===== src/rtl/chess_pkg.sv =====
// Shared chess encodings: piece codes, colours, start position,
// controller FSM states and the board nibble-index helper.
package chess_pkg;

   localparam logic [2:0] P_NONE   = 3'b000;
   localparam logic [2:0] P_PAWN   = 3'b001;
   localparam logic [2:0] P_KNIGHT = 3'b010;
   localparam logic [2:0] P_BISHOP = 3'b011;
   localparam logic [2:0] P_ROOK   = 3'b100;
   localparam logic [2:0] P_QUEEN  = 3'b101;
   localparam logic [2:0] P_KING   = 3'b110;

   localparam logic C_WHITE = 1'b0;
   localparam logic C_BLACK = 1'b1;

   // Square 0 is the rightmost hex digit; rows 7..0 left to right.
   localparam logic [255:0] INIT_BOARD = {
      32'h42365324, 32'h11111111,
      32'h00000000, 32'h00000000,
      32'h00000000, 32'h00000000,
      32'h99999999, 32'hCABEDBAC
   };

   localparam logic [5:0] CURSOR_RST = 6'b110_100;

   localparam int B_UP     = 0;
   localparam int B_DOWN   = 1;
   localparam int B_LEFT   = 2;
   localparam int B_RIGHT  = 3;
   localparam int B_CENTER = 4;

   typedef enum logic [1:0] {
      S_IDLE   = 2'd0,
      S_SEL    = 2'd1,
      S_COMMIT = 2'd2
   } state_t;

   function automatic int nib_lsb(input int idx);
      return idx * 4;
   endfunction

endpackage


===== src/rtl/btn_edge.sv =====
// Rising-edge detector for the five debounced buttons.
// The history register updates every cycle, whatever the FSM does.
module btn_edge (
   input  logic       clk,
   input  logic       rst_n,
   input  logic [4:0] btn_i,
   output logic [4:0] rise_o
);

   logic [4:0] hist_q;
   logic [4:0] hist_d;

   always_comb begin
      hist_d = btn_i;
   end

   always_ff @(posedge clk or negedge rst_n) begin
      if (!rst_n) begin
         hist_q <= '0;
      end else begin
         hist_q <= hist_d;
      end
   end

   assign rise_o = btn_i & ~hist_q;

endmodule


===== src/rtl/board_controller.sv =====
// Holds the board, moves the cursor and runs select/commit.
// Every output comes straight from a register.
module board_controller
   import chess_pkg::*;
(
   input  logic         CLK,
   input  logic         RESET,
   input  logic         BTN_UP,
   input  logic         BTN_DOWN,
   input  logic         BTN_LEFT,
   input  logic         BTN_RIGHT,
   input  logic         BTN_CENTER,
   output logic [255:0] BOARD,
   output logic [5:0]   CURSOR_ADDR,
   output logic [5:0]   SELECT_ADDR,
   output logic         SELECT_EN,
   output logic         TURN,
   output logic         MOVE_DONE,
   output logic [3:0]   CAPTURED
);

   logic [4:0] rise;
   logic [3:0] board_q [64];
   logic [3:0] board_d [64];
   logic [5:0] cursor_q, cursor_d;
   logic [5:0] sel_addr_q, sel_addr_d;
   logic       sel_en_q, sel_en_d;
   logic       turn_q, turn_d;
   logic       move_done_q, move_done_d;
   logic [3:0] captured_q, captured_d;
   state_t     state_q, state_d;
   logic [3:0] cur_pc;
   logic       own_pc;

   btn_edge u_edge (
      .clk    (CLK),
      .rst_n  (RESET),
      .btn_i  ({BTN_CENTER, BTN_RIGHT, BTN_LEFT, BTN_DOWN, BTN_UP}),
      .rise_o (rise)
   );

   assign cur_pc = board_q[cursor_q];
   assign own_pc = (cur_pc[2:0] != P_NONE) && (cur_pc[3] == turn_q);

   always_comb begin
      board_d     = board_q;
      cursor_d    = cursor_q;
      sel_addr_d  = sel_addr_q;
      sel_en_d    = sel_en_q;
      turn_d      = turn_q;
      move_done_d = 1'b0;
      captured_d  = captured_q;
      state_d     = state_q;
      unique case (state_q)
         S_IDLE, S_SEL: begin
            if (rise[B_CENTER]) begin
               if (state_q == S_IDLE) begin
                  if (own_pc) begin
                     sel_addr_d = cursor_q;
                     sel_en_d   = 1'b1;
                     state_d    = S_SEL;
                  end
               end else if (cursor_q == sel_addr_q) begin
                  sel_en_d = 1'b0;
                  state_d  = S_IDLE;
               end else if (own_pc) begin
                  sel_addr_d = cursor_q;
               end else begin
                  state_d = S_COMMIT;
               end
            end else if (rise[B_UP]) begin
               if (cursor_q[5:3] != 3'd0)
                  cursor_d[5:3] = cursor_q[5:3] - 3'd1;
            end else if (rise[B_DOWN]) begin
               if (cursor_q[5:3] != 3'd7)
                  cursor_d[5:3] = cursor_q[5:3] + 3'd1;
            end else if (rise[B_LEFT]) begin
               if (cursor_q[2:0] != 3'd0)
                  cursor_d[2:0] = cursor_q[2:0] - 3'd1;
            end else if (rise[B_RIGHT]) begin
               if (cursor_q[2:0] != 3'd7)
                  cursor_d[2:0] = cursor_q[2:0] + 3'd1;
            end
         end
         S_COMMIT: begin
            // Cursor is frozen here, so it is still the destination.
            board_d[cursor_q]   = board_q[sel_addr_q];
            board_d[sel_addr_q] = 4'd0;
            captured_d          = cur_pc;
            sel_en_d            = 1'b0;
            turn_d              = ~turn_q;
            move_done_d         = 1'b1;
            state_d             = S_IDLE;
         end
         default: state_d = S_IDLE;
      endcase
   end

   always_ff @(posedge CLK or negedge RESET) begin
      if (!RESET) begin
         for (int i = 0; i < 64; i++)
            board_q[i] <= INIT_BOARD[nib_lsb(i) +: 4];
         cursor_q    <= CURSOR_RST;
         sel_addr_q  <= '0;
         sel_en_q    <= 1'b0;
         turn_q      <= 1'b0;
         move_done_q <= 1'b0;
         captured_q  <= '0;
         state_q     <= S_IDLE;
      end else begin
         board_q     <= board_d;
         cursor_q    <= cursor_d;
         sel_addr_q  <= sel_addr_d;
         sel_en_q    <= sel_en_d;
         turn_q      <= turn_d;
         move_done_q <= move_done_d;
         captured_q  <= captured_d;
         state_q     <= state_d;
      end
   end

   for (genvar g = 0; g < 64; g++) begin : g_flat
      assign BOARD[nib_lsb(g) +: 4] = board_q[g];
   end

   assign CURSOR_ADDR = cursor_q;
   assign SELECT_ADDR = sel_addr_q;
   assign SELECT_EN   = sel_en_q;
   assign TURN        = turn_q;
   assign MOVE_DONE   = move_done_q;
   assign CAPTURED    = captured_q;

endmodule


===== config.mk =====
export PLATFORM = ihp-sg13g2
export DESIGN_NAME = board_controller
export DESIGN_NICKNAME = d
export VERILOG_FILES = /design/src/rtl/chess_pkg.sv /design/src/rtl/btn_edge.sv /design/src/rtl/board_controller.sv
export SDC_FILE = /design/constraint.sdc
export NUM_CORES = 1
export LEC_CHECK = 0
export ABC_CLOCK_PERIOD_IN_PS = 1900
export BUFFER_PORTS_ARGS = -buffer_cell sg13g2_buf_2
export CAP_MARGIN = 15
export CORE_AREA = 24 24 266 269
export DETAILED_ROUTE_END_ITERATION = 10
export DIE_AREA = 0 0 290 293
export GPL_TIMING_DRIVEN = 0
export PLACE_DENSITY_LB_ADDON = 0.3
export REMOVE_ABC_BUFFERS = 1
export SYNTH_ARGS = -nofsm -noshare
export SYNTH_HDL_FRONTEND = slang
export SYNTH_SLANG_ARGS = --single-unit

===== constraint.sdc =====
create_clock -name CLK -period 1.9 [get_ports CLK]
set_input_delay 0.57 -clock CLK [delete_from_list [all_inputs] [get_ports CLK]]
set_output_delay 0.57 -clock CLK [all_outputs]
set_load 0.1 [all_outputs]

===== ihp-sg13g2_excerpts/config.mk =====
# Some lines of ihp-sg13g2/config.mk
# A value set with ?= is a default, which the design's own settings replace.
export DONT_USE_CELLS += \
sg13g2_lgcp_1 \
sg13g2_sighold \
sg13g2_slgcp_1 \
sg13g2_dfrbp_2
export IO_PLACER_V ?= Metal2
export IO_PLACER_H ?= Metal3
export CORE_MARGIN ?= 17.5
export PLACE_DENSITY ?= 0.65
export MIN_ROUTING_LAYER    ?= Metal2
export MAX_ROUTING_LAYER    ?= Metal5

===== ihp-sg13g2_excerpts/tech.lef =====
# Some lines of ihp-sg13g2/lef/sg13g2_tech.lef
LAYER Metal2
  TYPE ROUTING ;
  DIRECTION VERTICAL ;
  PITCH 0.48 ;
  WIDTH 0.20 ;
END Metal2
LAYER Metal3
  TYPE ROUTING ;
  DIRECTION HORIZONTAL ;
  PITCH 0.42 ;
  WIDTH 0.20 ;
END Metal3
LAYER Metal4
  TYPE ROUTING ;
  DIRECTION VERTICAL ;
  PITCH 0.48 ;
  WIDTH 0.20 ;
END Metal4
LAYER Metal5
  TYPE ROUTING ;
  DIRECTION HORIZONTAL ;
  PITCH 0.42 ;
  WIDTH 0.20 ;
END Metal5
# Some lines of ihp-sg13g2/lef/sg13g2_stdcell.lef
SITE CoreSite
  CLASS CORE ;
  SIZE 0.48 BY 3.78 ;
END CoreSite

===== ihp-sg13g2_excerpts/setRC.tcl =====
# Some lines of ihp-sg13g2/setRC.tcl
# Resistance in kohm and capacitance in pF, per um of wire. Final timing uses extracted values instead.
set_layer_rc -layer Metal2 -resistance 2.53519E-03 -capacitance 1.69121E-04
set_layer_rc -layer Metal3 -resistance 1.54329E-03 -capacitance 1.82832E-04
set_layer_rc -layer Metal4 -resistance 6.31424E-04 -capacitance 1.66454E-04
set_layer_rc -layer Metal5 -resistance 6.84051E-04 -capacitance 8.57431E-05
set_wire_rc -signal -resistance 2.07259E-03 -capacitance 1.73072E-04
set_wire_rc -clock -resistance 2.48603E-03 -capacitance 1.44812E-04

===== ihp-sg13g2_excerpts/cells.lib =====
/* Excerpt of the cell library that the flow read, with its values unchanged. Cells: for some kinds
   of gate, the type with the most total area after synthesis of run 1. It also covers part of the
   worst setup path after synthesis of run 1. Delay tables are given for some arcs of that path, cut
   to the rows and columns near its slews and loads. Of an arc's conditions, only those that set its
   delay on the path are kept. Other cells, attributes and tables are omitted. */
/* ihp-sg13g2/lib/sg13g2_stdcell_typ_1p20V_25C.lib */
library (sg13g2_stdcell_typ_1p20V_25C) {
  delay_model : table_lookup;
  capacitive_load_unit (1,pf);
  leakage_power_unit : "1pW";
  time_unit : "1ns";
  voltage_unit : "1V";
  input_threshold_pct_fall : 50;
  input_threshold_pct_rise : 50;
  nom_temperature : 25;
  nom_voltage : 1.2;
  output_threshold_pct_fall : 50;
  output_threshold_pct_rise : 50;
  slew_lower_threshold_pct_fall : 20;
  slew_lower_threshold_pct_rise : 20;
  slew_upper_threshold_pct_fall : 80;
  slew_upper_threshold_pct_rise : 80;
  operating_conditions (sg13g2_stdcell_typ_1p20V_25C) {
    process : 1;
    temperature : 25;
    voltage : 1.2;
  }
  lu_table_template (TIMING_DELAY_7x7ds1) {
    variable_1 : input_net_transition;
    variable_2 : total_output_net_capacitance;
  }
  cell (sg13g2_a221oi_1) {
    area : 14.5152;
    pin (Y) {
      direction : "output";
      function : "!((A1*A2)+(B1*B2)+C1)";
      timing () {
        related_pin : "B2";
        timing_sense : negative_unate;
        timing_type : combinational;
        when : "(A1 * !A2 * B1 * !C1)";
        cell_rise (TIMING_DELAY_7x7ds1) {
          index_1 ("0.0186, 0.0966");
          index_2 ("0.001, 0.0234");
          values ( \
            "0.107336, 0.3069", \
            "0.136267, 0.33759" \
          );
        }
      }
    }
    pin (A1) {
      direction : "input";
      capacitance : 0.00296655;
      rise_capacitance : 0.00294125;
      fall_capacitance : 0.00299185;
    }
    pin (A2) {
      direction : "input";
      capacitance : 0.00300247;
      rise_capacitance : 0.00305076;
      fall_capacitance : 0.00295419;
    }
    pin (B1) {
      direction : "input";
      capacitance : 0.00292453;
      rise_capacitance : 0.00291621;
      fall_capacitance : 0.00293285;
    }
    pin (B2) {
      direction : "input";
      capacitance : 0.00302059;
      rise_capacitance : 0.00308525;
      fall_capacitance : 0.00295594;
    }
    pin (C1) {
      direction : "input";
      capacitance : 0.0028559;
      rise_capacitance : 0.00293337;
      fall_capacitance : 0.00277843;
    }
  }
  cell (sg13g2_a22oi_1) {
    area : 10.8486;
    cell_leakage_power : 138.865;
    pin (Y) {
      direction : "output";
      function : "!((A1*A2)+(B1*B2))";
    }
    pin (A1) {
      direction : "input";
      capacitance : 0.00310361;
      rise_capacitance : 0.00308057;
      fall_capacitance : 0.00312665;
    }
    pin (A2) {
      direction : "input";
      capacitance : 0.00309569;
      rise_capacitance : 0.00314706;
      fall_capacitance : 0.00304433;
    }
    pin (B1) {
      direction : "input";
      capacitance : 0.00303787;
      rise_capacitance : 0.00317505;
      fall_capacitance : 0.0029007;
    }
    pin (B2) {
      direction : "input";
      capacitance : 0.00301539;
      rise_capacitance : 0.00307879;
      fall_capacitance : 0.002952;
    }
  }
  cell (sg13g2_buf_8) {
    area : 23.5872;
    pin (X) {
      direction : "output";
      function : "A";
      timing () {
        related_pin : "A";
        timing_sense : positive_unate;
        timing_type : combinational;
        cell_rise (TIMING_DELAY_7x7ds1) {
          index_1 ("0.0186, 0.0966, 0.174, 0.3294, 0.6408");
          index_2 ("0.001, 0.1872, 0.312");
          values ( \
            "0.0558704, 0.128711, 0.172578", \
            "0.0936785, 0.167695, 0.211413", \
            "0.118276, 0.194256, 0.23788", \
            "0.153844, 0.234287, 0.277558", \
            "0.202884, 0.292883, 0.335451" \
          );
        }
      }
    }
    pin (A) {
      direction : "input";
      capacitance : 0.00856578;
      rise_capacitance : 0.00870885;
      fall_capacitance : 0.00842272;
    }
  }
  cell (sg13g2_dfrbpq_1) {
    area : 48.9888;
    cell_leakage_power : 510.516;
    pin (Q) {
      direction : "output";
      function : "IQ";
      timing () {
        related_pin : "CLK";
        timing_sense : non_unate;
        timing_type : rising_edge;
        cell_rise (TIMING_DELAY_7x7ds1) {
          index_1 ("0.0186, 0.0966");
          index_2 ("0.0648, 0.108, 0.18");
          values ( \
            "0.336742, 0.456284, 0.655461", \
            "0.374646, 0.494267, 0.693571" \
          );
        }
      }
    }
    pin (CLK) {
      direction : "input";
      capacitance : 0.00276968;
      rise_capacitance : 0.00296935;
      fall_capacitance : 0.00253673;
    }
    pin (D) {
      direction : "input";
      capacitance : 0.00141962;
      rise_capacitance : 0.00140953;
      fall_capacitance : 0.00142972;
    }
    pin (RESET_B) {
      direction : "input";
      capacitance : 0.00508666;
      rise_capacitance : 0.00509659;
      fall_capacitance : 0.00507838;
    }
    ff (IQ,IQN) {
      clear : "RESET_B'";
      clocked_on : "CLK";
      next_state : "D";
    }
  }
  cell (sg13g2_nand4_1) {
    area : 10.8864;
    pin (Y) {
      direction : "output";
      function : "!(A*B*C*D)";
      timing () {
        related_pin : "A";
        timing_sense : negative_unate;
        timing_type : combinational;
        cell_fall (TIMING_DELAY_7x7ds1) {
          index_1 ("0.0966, 0.174, 0.3294");
          index_2 ("0.001, 0.0234");
          values ( \
            "0.0832838, 0.269501", \
            "0.101703, 0.302745", \
            "0.128065, 0.362824" \
          );
        }
      }
    }
    pin (A) {
      direction : "input";
      capacitance : 0.00287103;
      rise_capacitance : 0.00290247;
      fall_capacitance : 0.00283958;
    }
    pin (B) {
      direction : "input";
      capacitance : 0.00301034;
      rise_capacitance : 0.00310698;
      fall_capacitance : 0.00291369;
    }
    pin (C) {
      direction : "input";
      capacitance : 0.00302907;
      rise_capacitance : 0.00313842;
      fall_capacitance : 0.00291972;
    }
    pin (D) {
      direction : "input";
      capacitance : 0.00299934;
      rise_capacitance : 0.00312127;
      fall_capacitance : 0.00287742;
    }
  }
  cell (sg13g2_o21ai_1) {
    area : 9.072;
    cell_leakage_power : 126.64;
    pin (Y) {
      direction : "output";
      function : "!((A1+A2)*B1)";
      timing () {
        related_pin : "B1";
        timing_sense : negative_unate;
        timing_type : combinational;
        when : "(!A1 * A2)";
        cell_fall (TIMING_DELAY_7x7ds1) {
          index_1 ("0.0186, 0.0966");
          index_2 ("0.001, 0.0234, 0.039");
          values ( \
            "0.0305325, 0.125421, 0.189685", \
            "0.0513187, 0.164905, 0.230136" \
          );
        }
      }
    }
    pin (A1) {
      direction : "input";
      capacitance : 0.00337155;
      rise_capacitance : 0.00346418;
      fall_capacitance : 0.00327892;
    }
    pin (A2) {
      direction : "input";
      capacitance : 0.0033406;
      rise_capacitance : 0.00352754;
      fall_capacitance : 0.00315366;
    }
    pin (B1) {
      direction : "input";
      capacitance : 0.00320963;
      rise_capacitance : 0.00329962;
      fall_capacitance : 0.00311964;
    }
  }
}

Use of the excerpt's cells after synthesis of run 1
Cells by type: dfrbpq_1 (count 282, area 13814.8 µm²); o21ai_1 (count 298, area 2703.5 µm²); a22oi_1 (count 226, area 2451.8 µm²); buf_8 (count 23, area 542.5 µm²); nand4_1 (count 43, area 468.1 µm²); a221oi_1 (count 18, area 261.3 µm²); types not in the excerpt (31) (count 1074, area 10450.9 µm²); total (count 1964, area 30692.9 µm²).

Slew, load and delay along the worst setup path after synthesis of run 1
OpenSTA, ideal clock, no wires.

Path kind: flip-flop to flip-flop. Launch clock arrival: 0.0000 ns.

Arcs: dfrbpq_1 (timing arc CLK -> Q, edge in and out rise -> rise, slew at the input 0.0000 ns, load 0.1087 pF, arc delay 0.4492 ns, arrival at the output 0.4492 ns); buf_8 (timing arc A -> X, edge in and out rise -> rise, slew at the input 0.4451 ns, load 0.0222 pF, arc delay 0.1816 ns, arrival at the output 0.6308 ns); buf_16 (timing arc A -> X, edge in and out rise -> rise, slew at the input 0.0434 ns, load 0.0688 pF, arc delay 0.0814 ns, arrival at the output 0.7123 ns); buf_16 (timing arc A -> X, edge in and out rise -> rise, slew at the input 0.0320 ns, load 0.0676 pF, arc delay 0.0756 ns, arrival at the output 0.7879 ns); mux2_1 (timing arc S -> X, edge in and out rise -> fall, slew at the input 0.0312 ns, load 0.0029 pF, arc delay 0.1497 ns, arrival at the output 0.9376 ns); a221oi_1 (timing arc B1 -> Y, edge in and out fall -> rise, slew at the input 0.0478 ns, load 0.0028 pF, arc delay 0.1216 ns, arrival at the output 1.0592 ns); a21o_2 (timing arc B1 -> X, edge in and out rise -> rise, slew at the input 0.1139 ns, load 0.0033 pF, arc delay 0.1019 ns, arrival at the output 1.1611 ns); o21ai_1 (timing arc B1 -> Y, edge in and out rise -> fall, slew at the input 0.0268 ns, load 0.0030 pF, arc delay 0.0412 ns, arrival at the output 1.2023 ns); a221oi_1 (timing arc B2 -> Y, edge in and out fall -> rise, slew at the input 0.0521 ns, load 0.0059 pF, arc delay 0.1635 ns, arrival at the output 1.3658 ns); nand4_1 (timing arc A -> Y, edge in and out rise -> fall, slew at the input 0.1436 ns, load 0.0095 pF, arc delay 0.1682 ns, arrival at the output 1.5340 ns); o21ai_1 (timing arc A2 -> Y, edge in and out fall -> rise, slew at the input 0.1535 ns, load 0.0087 pF, arc delay 0.1631 ns, arrival at the output 1.6971 ns); buf_8 (timing arc A -> X, edge in and out rise -> rise, slew at the input 0.1378 ns, load 0.0339 pF, arc delay 0.1200 ns, arrival at the output 1.8172 ns); mux2_1 (timing arc S -> X, edge in and out rise -> fall, slew at the input 0.0355 ns, load 0.0014 pF, arc delay 0.1471 ns, arrival at the output 1.9643 ns).

Arrival: 1.9643 ns. Required time: 1.7741 ns. Setup slack: -0.1902 ns.

==> flow_summary_export.csv, run 1 <==
group,metric,value,unit
global_route,vias_in_the_first_global_route,18720,
status,status,"finished, violations left",
global_route,global_route.peak_usage_layer,"Metal2",
clocking,clk_root_buffer_cell,"sg13g2_buf_8",
clocking,postCtsHoldBufs,0,
yosys,synth_area,30700,um2
setup_path,worst_path_largest_cell_delay,280,ps
yosys,syn_avg_cell_area,15.63,um2
setup_path,worst-path-max-fanout,8,
clocking,clk-insertion-delay-late,330,ps
setup_path,timing.critical_path.cells,"buf_1 > nor2b_2 > and2_2 > buf_4 > nand3_1 > nand4_1 > nor4_2 > nand4_1 > buf_4 > o21ai_1 > buf_4 > mux2_1",
setup_path,crit_slowest_cell,"sg13g2_nor4_2",
setup_path,r2r.worst_path.cells,12,
yosys,synth_xor_xnor_area_share,0.5202,%
sta,fanout_violations,0,
global_route,grt_overflow,0,
sta,rsz_0062_raised_after_global_routing,"yes",
status,failing_checks,"negative setup slack",
sta,hold_slack,315.4,ps
cells_and_area,numnets_final,2469,
detailed_routing,detail_route.wl_per_cell,51.01,um
yosys,synth_top_cell_area_share,45.01,%
cells_and_area,area.growth.synth_to_final,29.76,%
setup_path,endpoint_kind,"flop",
setup_path,data_arrival_time_at_the_worst_slack_endpoint,2670,ps
clocking,number_of_sinks_on_the_clock_net,282,
global_route,grt_use_metal3,27.76,%
sta,finalHoldViolCount,0,
die,tapcell.inserted,0,
sta,slew_violations,0,
die,die_w,290,um
global_route,gr-usage-metal2,38.83,%
place,post-dp-hpwl,88680,um
min_path,hold_path_depth,1,
die,num_rows,64,
sta,final.setup.tns,-52280,ps
sta,finalCriticalPeriod,2463,ps
setup_path,critical_path_buf_inv_count,4,
cells_and_area,post_layout_nonfiller_instances,2465,
flow_run,cap_viol_max_count,0,
yosys,synth_compound_gate_area_share,19.42,%
setup_path,reg2reg_slack,-560,ps
detailed_routing,drt_first_pass_iters,6,
die,start_util,52.46,%
pwr,power,31.53,mW
detailed_routing,route.detailed.drc,0,
setup_path,path_class,"flop to flop",
global_route,gr-usage-metal4,7.405,%
min_path,timing.hold.worst.class,"flop to flop",
setup_path,critical_path_cell_count,12,
setup_path,critPathLaunch,"CURSOR_ADDR[4]",
sta,worst_clock_skew,13.27,ps
die,design.portCount,282,
yosys,synth-seq-area-share,45.01,%
yosys,postSynthRegisterBits,282,
clocking,cts.htree.levels,3,
yosys,synth_simple_gate_area_share,17.99,%
sta,worstMarginPinSlew,675.1,ps
place,io_buffer_count,281,
yosys,main_combinational_cell_family_by_area_after_synthesis,"compound AO/OA/AOI/OAI gates",
yosys,post-synth-top-area-cell,"sg13g2_dfrbpq_1",
detailed_routing,finalWirelength,125700,um
clocking,tritoncts,"built",
setup_path,cell_family_with_the_largest_share_of_critical_path_delay,"simple AND/OR/NAND/NOR gates",
die,die-height,293,um
pwr,worst_vdd_rail_ir_drop,0.01837,V
sta,setup_viol,268,
setup_path,worstSetupStartpointType,"flop",
min_path,hp-start,"CAPTURED[3]",
detailed_routing,viasPerCell,8.359,
detailed_routing,num_vias,20610,
cells_and_area,drive_above_1_share,25.84,%
place,place_ws,-1932,ps
yosys,netlist-cell-type-count,37,
yosys,fraction_of_synthesized_area_in_multiplexers,6.715,%
global_route,antenna_found_initial,0,
setup_path,worstReg2RegStart,"CURSOR_ADDR[4]",
setup_path,cp_data_required_time,2100,ps
cells_and_area,antennaDiodeCount,0,
global_route,grt_max_degree,9,
min_path,hold-path-endpoint,"CAPTURED[3]",
die,coreArea,58530,um2
yosys,syn-instance-count,1964,
sta,fin_ws,-563.4,ps
global_route,grt_pass1_wl,168700,um
yosys,dominant_cells_by_area_after_synthesis,"sg13g2_dfrbpq_1 (45%), sg13g2_o21ai_1 (8.8%), sg13g2_a22oi_1 (8.0%)",
detailed_routing,final_antenna_net_count,0,
detailed_routing,detailedRoute.firstIterationViolations,3075,
clocking,cts_made_buffers,45,
place,gp_routability_congestion,0.5660,
setup_path,r2r_end,"SELECT_ADDR[3]",
place,number_of_placed_instances_with_taps_included,2261,
clocking,clk_path_buf_depth,3,
pwr,power_density,791.4,nW/um2
pwr,p_leak,1559,nW
sta,fmax,405.9,MHz
clocking,clk_pin_slew,30,ps
sta,fraction_of_the_cycle_the_final_worst_path_needs,129.7,%
cells_and_area,layout.filler_cells,2524,
sta,max-slew-margin-rel,73.08,%
setup_path,crit_path_frequent_cell,"sg13g2_buf_4",
die,design.die.area,84970,um2
global_route,global_router_s_overall_resource_usage,18.23,%
yosys,yosysWarnings,1,
[where the power goes]
part | switching, mW | internal (mW) | total [mW]
clock | 1.95 | 3.47 | 5.42
combinational | 9.67 | 7.02 | 16.7
sequential | 0.435 | 8.98 | 9.42
[area by class of cell]
type                            instances  area (um2)  share of cell area (%)
Multi-Input combinational cell       1350       13990                   35.11
Sequential cell                       282       13830                   34.71
Timing Repair Buffer                  689        9382                   23.55
Clock buffer                           50        2072                   5.201
Inverter                               94       567.9                   1.426
[worst register-to-register path, stage by stage (launching register included)]
cell and delay [ps]:
sg13g2_dfrbpq_1 230, sg13g2_buf_1 250, sg13g2_nor2b_2 190, sg13g2_and2_2 150
sg13g2_buf_4 120, sg13g2_nand3_1 120, sg13g2_nand4_1 170, sg13g2_nor4_2 280
sg13g2_nand4_1 190, sg13g2_buf_4 130, sg13g2_o21ai_1 140, sg13g2_buf_4 180
sg13g2_mux2_1 190
[synth_stat cells, drive strengths merged]
library cell	n
or3	3
dfrbpq	282
nand3b	8
o21ai	298
nor2b	27
a22oi	226
xor2	2
and2	34
a21oi	43
or4	6
mux2	59
xnor2	9
and4	17
mux4	26
inv	94
or2	8
nand4	43
nand3	35
buf	238
nor2	83
nor3	11
and3	2
nand2b	35
nor4	18
a221oi	18
nand2	327
a21o	12
[cell usage in the layout (no fill, tap or decap), types with 9 or more instances in the layout]
cell type | synthesis | routed
sg13g2_a21o_1 | 11 | 11
sg13g2_a21oi_1 | 43 | 33
sg13g2_a21oi_2 | 0 | 10
sg13g2_a221oi_1 | 18 | 18
sg13g2_a22oi_1 | 226 | 226
sg13g2_and2_1 | 34 | 26
sg13g2_and4_1 | 17 | 15
sg13g2_buf_1 | 116 | 182
sg13g2_buf_16 | 3 | 101
sg13g2_buf_2 | 48 | 336
sg13g2_buf_4 | 48 | 36
sg13g2_buf_8 | 23 | 84
sg13g2_dfrbpq_1 | 282 | 274
sg13g2_inv_1 | 90 | 88
sg13g2_mux2_1 | 59 | 59
sg13g2_mux4_1 | 26 | 26
sg13g2_nand2_1 | 325 | 312
sg13g2_nand2_2 | 2 | 15
sg13g2_nand2b_1 | 35 | 35
sg13g2_nand3_1 | 35 | 35
sg13g2_nand4_1 | 43 | 43
sg13g2_nor2_1 | 82 | 73
sg13g2_nor2_2 | 1 | 10
sg13g2_nor2b_1 | 27 | 17
sg13g2_nor2b_2 | 0 | 10
sg13g2_nor4_1 | 17 | 11
sg13g2_o21ai_1 | 298 | 298
sg13g2_xnor2_1 | 9 | 9
[metal layers]
metal   vias up  wire length [um]
Metal5        -              3411
Metal4      400             25010
Metal3     2649             51630
Metal2     9391             45680
Metal1     8165                 -
[cell families (layout without fill, tap and decap cells)]
group,count (synthesis),count (layout)
muxes,85,85
xor gates and xnor gates,11,11
DFF,282,282
AOI/OAI and AO/OA,597,597
and+or+nand+nor,657,657
buffers and inverters,332,833
[stage by stage]
stage,instance area [um2],utilization (%)
2_1_floorplan,28050,-
3_3_place_gp,30600,52.28
3_5_place_dp,32440,55.43
4_1_cts,39370,67.27
5_1_grt,39840,68.07
6_report,39840,68.07
[registers in the layout (all words and copies together) (netlist names)]
signal,flops
SELECT_ADDR,6
CURSOR_ADDR,6
CAPTURED,4
u_edge.hist_q,5
BOARD,256
TURN,1
MOVE_DONE,1
SELECT_EN,1
state_q,2
[worst max-delay path by stage]
stage	end	slack, ps
final	SELECT_ADDR[3]	-560
after global routing	SELECT_ADDR[3]	-600
after CTS	SELECT_ADDR[3]	-260
after detailed placement	BOARD[174]	-1930
after global placement	BOARD[130]	-6110
after floorplan	BOARD[102]	-2630
[repair_timing]
item / 4_1_cts / 5_1_grt
setup buffers: 153 / 35
pin swaps: 201 / 94
setup endpoints to repair: 277 / 270
gates resized for setup: 526 / 54
(Power assumes the default switching activity.)
==> inputs of run 2 (changes only) <==
--- a/config.mk
+++ b/config.mk
@@ -8,11 +8,11 @@
 export ABC_CLOCK_PERIOD_IN_PS = 1900
 export BUFFER_PORTS_ARGS = -buffer_cell sg13g2_buf_2
 export CAP_MARGIN = 15
-export CORE_AREA = 24 24 266 269
+export CORE_AREA = 24 24 287 290
 export DETAILED_ROUTE_END_ITERATION = 10
-export DIE_AREA = 0 0 290 293
+export DIE_AREA = 0 0 311 314
 export GPL_TIMING_DRIVEN = 0
-export PLACE_DENSITY_LB_ADDON = 0.3
+export PLACE_DENSITY = 0.78
 export REMOVE_ABC_BUFFERS = 1
 export SYNTH_ARGS = -nofsm -noshare
 export SYNTH_HDL_FRONTEND = slang
==> run 2 against run 1 <==
  * The flow still finishes with violations (negative setup slack)
  * Clock-buffer cell count unchanged
  * Global-route usage decreased by 1.5 points
  * First-iteration DRC count increased by 20%
  * Clock skew increased by 5.6 ps
  * Sequential share of layout area decreased by 0.62 points
  * Combinational power increased by 5%
  * Cell count increased by 2.3%
  * Routed wire length increased by 10%
  * Via count increased by 7.5%
  * Largest cell class unchanged
  * Largest power group unchanged
==> flow_summary_export.csv, run 2 (same netlist as run 1, synthesis figures left out) <==
group,metric,value,unit
status,status,"finished, violations left",
status,failing_checks,"negative setup slack",
detailed_routing,detailedRoute.firstIterationViolations,3682,
cells_and_area,layout.filler_cells,3173,
cells_and_area,area.growth.synth_to_final,32.11,%
sta,fraction_of_the_cycle_the_final_worst_path_needs,127.2,%
clocking,clk_pin_slew,30,ps
setup_path,worstSetupStartpointType,"flop",
die,die-height,314,um
global_route,grt_pass1_wl,177700,um
cells_and_area,largest_reg_flops,256,
cells_and_area,layout.cells.most_common,"sg13g2_buf_2",
clocking,clk_root_buffer_cell,"sg13g2_buf_8",
setup_path,cp_data_required_time,2070,ps
pwr,p_leak,2174,nW
min_path,timing.hold.worst.class,"flop to flop",
sta,setup_viol,267,
detailed_routing,detail_route.wl_per_cell,54.91,um
sta,rsz_0062_raised_after_global_routing,"yes",
global_route,grt_overflow,0,
place,io_buffer_count,281,
cells_and_area,postLayoutCellArea,40560,um2
cells_and_area,drive_above_1_share,26.02,%
setup_path,data_arrival_time_at_the_worst_slack_endpoint,2590,ps
detailed_routing,drt_first_pass_iters,6,
sta,worstMarginPinSlew,639.6,ps
clocking,clk_path_buf_depth,3,
detailed_routing,detailroute.wirelength.metal3,54590,um
clocking,clk-insertion-delay-late,330,ps
die,num_rows,69,
detailed_routing,num_vias,22140,
setup_path,worstReg2RegStart,"SELECT_ADDR[0]",
cells_and_area,most_used_cells_in_the_layout_excluding_fill_and_tap_cells,"sg13g2_buf_2 (347), sg13g2_nand2_1 (311), sg13g2_o21ai_1 (298)",
detailed_routing,route.detailed.drc,0,
sta,finalCriticalPeriod,2417,ps
detailed_routing,final_antenna_net_count,0,
sta,max-slew-margin-rel,74.49,%
detailed_routing,wl_metal2,47330,um
setup_path,endpoint_kind,"flop",
setup_path,r2r_end,"BOARD[81]",
pwr,power,32.43,mW
cells_and_area,layout.core_utilization,59.23,%
sta,fin_ws,-517.0,ps
detailed_routing,viasPerCell,8.783,
sta,fanout_violations,0,
clocking,cts_made_buffers,45,
die,tapcell.inserted,0,
clocking,tritoncts,"built",
pwr,worst_vdd_rail_ir_drop,0.03403,V
sta,final.setup.tns,-91870,ps
clocking,cts.htree.levels,3,
place,post-dp-hpwl,91830,um
detailed_routing,finalWirelength,138400,um
sta,slew_violations,0,
sta,finalHoldViolCount,0,
sta,fmax,413.7,MHz
place,placement.cell_area,32490,um2
detailed_routing,dr_wl_metal4,31740,um
die,design.die.area,97650,um2
setup_path,path_class,"flop to flop",
die,start_util,44.83,%
die,coreArea,68480,um2
flow_run,cap_viol_max_count,0,
place,number_of_placed_instances_with_taps_included,2268,
pwr,power_density,799.7,nW/um2
global_route,antenna_found_initial,0,
die,die_w,311,um
setup_path,reg2reg_slack,-520,ps
cells_and_area,post_layout_nonfiller_instances,2521,
global_route,global_router_s_overall_resource_usage,16.71,%
sta,worst_clock_skew,18.89,ps
clocking,number_of_sinks_on_the_clock_net,282,
global_route,vias_in_the_first_global_route,19060,
setup_path,worst-path-max-fanout,8,
cells_and_area,numnets_final,2525,
cells_and_area,antennaDiodeCount,0,
die,design.portCount,282,
min_path,hold_path_depth,1,
setup_path,r2r.worst_path.cells,17,
global_route,grt_max_degree,9,
place,gp_routability_congestion,0.5784,
min_path,hold-path-endpoint,"CAPTURED[3]",
min_path,hp-start,"CAPTURED[3]",
-- run 2: changes by cell type in the layout (fill, tap and decap cells not counted), moves of 2 or more --
cell | previous run | this run
sg13g2_and2_1 | 26 | 28
sg13g2_and2_2 | 8 | 6
sg13g2_buf_1 | 182 | 219
sg13g2_buf_16 | 101 | 107
sg13g2_buf_2 | 336 | 347
sg13g2_buf_4 | 36 | 32
sg13g2_buf_8 | 84 | 90
sg13g2_inv_8 | 1 | 3
-- run 2: per-stage QoR --
step | worst slack [ps] | hold slack [ps]
2_1_floorplan | -2625 | 273.1
3_3_place_gp | -6045 | 281.5
3_5_place_dp | -1903 | 290.9
4_1_cts | -222.1 | 311.5
5_1_grt | -483.7 | 323.4
6_report | -517.0 | 316.2
-- run 2: area by class of cell --
type | count | area (um2) | area share (%)
inverters | 94 | 558.8 | 1.378
clock buffers | 50 | 2072 | 5.109
multi-input cells | 1350 | 13990 | 34.50
flip-flops and latches | 282 | 13830 | 34.09
repair buffers | 745 | 10110 | 24.92
-- run 2: worst max path at each step --
stage | startpoint | endpoint | depth (start not counted)
5_1_grt | SELECT_ADDR[0] | BOARD[66] | 17
4_1_cts | CURSOR_ADDR[1] | SELECT_ADDR[4] | 14
3_5_place_dp | CURSOR_ADDR[1] | BOARD[141] | 12
6_report | SELECT_ADDR[0] | BOARD[81] | 17
2_1_floorplan | SELECT_ADDR[2] | BOARD[102] | 6
3_3_place_gp | SELECT_ADDR[2] | BOARD[198] | 8
-- run 2: power breakdown --
part	internal (mW)	total [mW]	switching, mW
Combinational	7.32	17.5	10.2
Clock	3.47	5.48	2.01
Sequential	8.98	9.44	0.461
Total	19.8	32.4	12.7
-- run 2: critical path, stage by stage (launching register included) --
cell and delay (ps):
sg13g2_dfrbpq_2 230, sg13g2_buf_8 100, sg13g2_buf_16 80, sg13g2_nor2b_2 90, sg13g2_and2_2 120, sg13g2_buf_8 100
sg13g2_buf_2 100, sg13g2_buf_1 90, sg13g2_a22oi_1 120, sg13g2_nand4_1 180, sg13g2_nand2_1 130, sg13g2_o21ai_1 120
sg13g2_nor4_2 240, sg13g2_buf_2 170, sg13g2_buf_8 100, sg13g2_buf_16 90, sg13g2_buf_8 70, sg13g2_o21ai_1 110
-- run 2: what timing repair did --
| item | CTS | global route |
|---|---|---|
| pin swaps | 150 | 145 |
| hold endpoints to repair | 0 | 0 |
| hold buffers | 0 | 0 |
| setup buffers | 169 | 60 |
| resized for setup | 499 | 95 |
| gates cloned | 0 | 0 |
| endpoints found under the setup margin | 274 | 271 |
-- run 2: layer usage --
| layer | vias to the layer above | global-route usage, % | share of wire, % |
|---|---|---|---|
| Metal1 | 8298 | - | - |
| Metal2 | 9962 | 35.14 | 34 |
| Metal3 | 3268 | 25.43 | 39 |
| Metal4 | 613 | 7.486 | 23 |
| Metal5 | - | 0.5532 | 3.4 |
==> inputs of run 3 (changes only) <==
--- a/config.mk
+++ b/config.mk
@@ -8,11 +8,13 @@
 export ABC_CLOCK_PERIOD_IN_PS = 1900
 export BUFFER_PORTS_ARGS = -buffer_cell sg13g2_buf_2
 export CAP_MARGIN = 15
-export CORE_AREA = 24 24 287 290
+export CELL_PAD_IN_SITES_DETAIL_PLACEMENT = 1
+export CELL_PAD_IN_SITES_GLOBAL_PLACEMENT = 1
+export CORE_AREA = 24 24 299 302
 export DETAILED_ROUTE_END_ITERATION = 10
-export DIE_AREA = 0 0 311 314
+export DIE_AREA = 0 0 323 326
 export GPL_TIMING_DRIVEN = 0
-export PLACE_DENSITY = 0.78
+export PLACE_DENSITY = 0.87
 export REMOVE_ABC_BUFFERS = 1
 export SYNTH_ARGS = -nofsm -noshare
 export SYNTH_HDL_FRONTEND = slang
==> run 3 against run 2 <==
  * The run still ends with negative setup slack unresolved
  * Maximum frequency is 8.4% lower
  * Highest routed layer unchanged
  * Combinational power is 13% lower
  * Cell count fell by 3.1%
  * Sequential share of layout area up 2.2 points
  * Global-route usage up 0.73 points
  * Largest cell class unchanged
  * Clock skew shrank 2.5 ps
  * Largest power group unchanged
  * Clock power increased by 0.7%
  * Non-clock buffer count is 79 lower
  * Setup slack got worse by 220 ps
  * Critical path type unchanged
  * Critical endpoint is now SELECT_ADDR[0]
  * Die area rose by 7.8%
  * Core utilization fell by 8.2 points
==> flow_summary_export.csv, run 3 (same netlist as run 1, synthesis figures left out) <==
group,metric,value,unit
pwr,clock_power_share,18.2,%
place,place_ws,-1898,ps
pwr,power_frac_seq,31.3,%
detailed_routing,finalWirelength,149700,um
die,design.die.area,105300,um2
global_route,grt_pass1_wl,197800,um
die,design.portCount,282,
pwr,total_switching_power,12.57,mW
clocking,cts_made_buffers,45,
die,die-height,326,um
detailed_routing,final_antenna_net_count,0,
setup_path,timing.critical_path.cells,"buf_8 > nor2b_2 > buf_8 > a22oi_1 > nand4_1 > a22oi_1 > and4_2 > nand4_1 > buf_4 > o21ai_1 > buf_8 > mux2_1",
clocking,tritoncts,"built",
sta,setup_viol,278,
sta,finalHoldViolCount,0,
setup_path,endpoint_kind,"flop",
pwr,p_leak,2311,nW
die,coreArea,74720,um2
die,num_rows,72,
global_route,antenna_found_initial,0,
sta,max-slew-margin-rel,75.76,%
global_route,grt_overflow,0,
place,number_of_placed_instances_with_taps_included,2269,
clocking,cts.htree.levels,3,
cells_and_area,layout.filler_cells,4990,
flow_run,cap_viol_max_count,0,
sta,final.setup.tns,-75460,ps
cells_and_area,postLayoutCellArea,38110,um2
sta,finalCriticalPeriod,2639,ps
place,placement.cell_area,32500,um2
die,die_w,323,um
die,tapcell.inserted,0,
place,io_buffer_count,281,
sta,worstMarginPinSlew,607.7,ps
cells_and_area,layout.cells.most_common,"sg13g2_buf_2",
detailed_routing,drt_first_pass_iters,5,
cells_and_area,area.growth.synth_to_final,24.12,%
cells_and_area,most_used_cells_in_the_layout_excluding_fill_and_tap_cells,"sg13g2_buf_2 (347), sg13g2_nand2_1 (312), sg13g2_o21ai_1 (298)",
detailed_routing,viasPerCell,8.778,
pwr,comb_power_share,50.5,%
place,gp_routability_congestion,0.5401,
pwr,worst_vdd_rail_ir_drop,0.01792,V
status,status,"finished, violations left",
setup_path,crit_slowest_cell,"sg13g2_nand4_1",
setup_path,data_arrival_time_at_the_worst_slack_endpoint,2820,ps
sta,rsz_0062_raised_after_global_routing,"yes",
clocking,clk-insertion-delay-late,330,ps
sta,fanout_violations,0,
die,start_util,41.09,%
sta,fraction_of_the_cycle_the_final_worst_path_needs,138.9,%
detailed_routing,route.detailed.drc,0,
pwr,p_sw_share,41.43,%
clocking,clk_root_buffer_cell,"sg13g2_buf_8",
sta,worst_clock_skew,16.38,ps
setup_path,worstSetupStartpointType,"flop",
pwr,power_density,796.1,nW/um2
cells_and_area,largest_reg_flops,256,
setup_path,worst-path-max-fanout,8,
clocking,number_of_sinks_on_the_clock_net,282,
min_path,timing.hold.worst.class,"flop to flop",
setup_path,crit_path_frequent_cell,"sg13g2_buf_8",
global_route,grt_max_degree,9,
pwr,internal_power,17.77,mW
status,failing_checks,"negative setup slack",
clocking,clk_path_buf_depth,3,
cells_and_area,numnets_final,2446,
detailed_routing,detail_route.wl_per_cell,61.31,um
global_route,vias_in_the_first_global_route,19700,
cells_and_area,antennaDiodeCount,0,
setup_path,cp_data_required_time,2090,ps
sta,fin_ws,-739.2,ps
detailed_routing,num_vias,21440,
sta,slew_violations,0,
cells_and_area,drive_above_1_share,25.68,%
sta,fmax,378.9,MHz
pwr,power,30.34,mW
global_route,global_router_s_overall_resource_usage,17.44,%
setup_path,worst_path_largest_cell_delay,360,ps
clocking,clk_pin_slew,30,ps
clocking,postCtsHoldBufs,0,
place,post-dp-hpwl,101200,um
cells_and_area,post_layout_nonfiller_instances,2442,
setup_path,path_class,"flop to flop",
detailed_routing,detailedRoute.firstIterationViolations,3113,
==> run 3: final timing paths <==
check / from / to / slack, ps / depth (start not counted)
setup / recovery: CURSOR_ADDR[1] / SELECT_ADDR[0] / -740 / 12
hold / removal: state_q[0] / state_q[1] / 300 / 1
setup reg to reg: CURSOR_ADDR[1] / SELECT_ADDR[0] / -740 / 12
hold reg to reg: state_q[0] / state_q[1] / 300 / 1
max in group asynchronous: RESET / BOARD[251] / -30 / 6
min in group asynchronous: RESET / BOARD[29] / 720 / 2
==> run 3: metrics by stage <==
stage	utilization [%]	hold WS [ps]
4_1_cts	50.61	295.0
6_report	51.00	301.3
3_5_place_dp	43.49	283.1
2_1_floorplan	-	273.1
3_3_place_gp	40.95	281.1
5_1_grt	51.00	300.6
==> run 3: metal layers <==
| metal | track usage [%] | up-vias | routed length (um) |
|---|---|---|---|
| Metal5 | 0.1895 | - | 2542 |
| Metal1 | - | 8133 | - |
| Metal4 | 7.473 | 333 | 31800 |
| Metal2 | 38.23 | 10090 | 55920 |
| Metal3 | 25.72 | 2877 | 59460 |
==> run 3: cell type report <==
class / instances / area, um2 / share of cell area [%]
clock buffers: 50 / 2072 / 5.438
inverters: 94 / 544.3 / 1.428
multi-input cells: 1350 / 13980 / 36.69
flip-flops and latches: 282 / 13830 / 36.28
repair buffers: 666 / 7684 / 20.16
==> run 3: critical path: cells and delay by family (launching register included) <==
kind | cells | cell delay, ps
buffers and inverters | 4 | 540
and+or+nand+nor | 4 | 930
AOI/OAI and AO/OA | 3 | 550
DFF | 1 | 250
muxes | 1 | 220
==> run 3: power by group through the flow <==
stage,clock network [mW],registers [mW],logic (mW)
CTS,5.32,9.40,13.8
detailed placement,0,9.37,10.9
finish,5.52,9.48,15.3
global route,5.63,9.50,15.4
global placement,0,10.0,8.37
floorplan,0,11.0,4.95
==> run 3: what timing repair did <==
action | CTS | global route
endpoints found under the setup margin | 285 | 282
pin swaps | 76 | 25
setup buffers | 132 | 17
gates resized for setup | 422 | 37
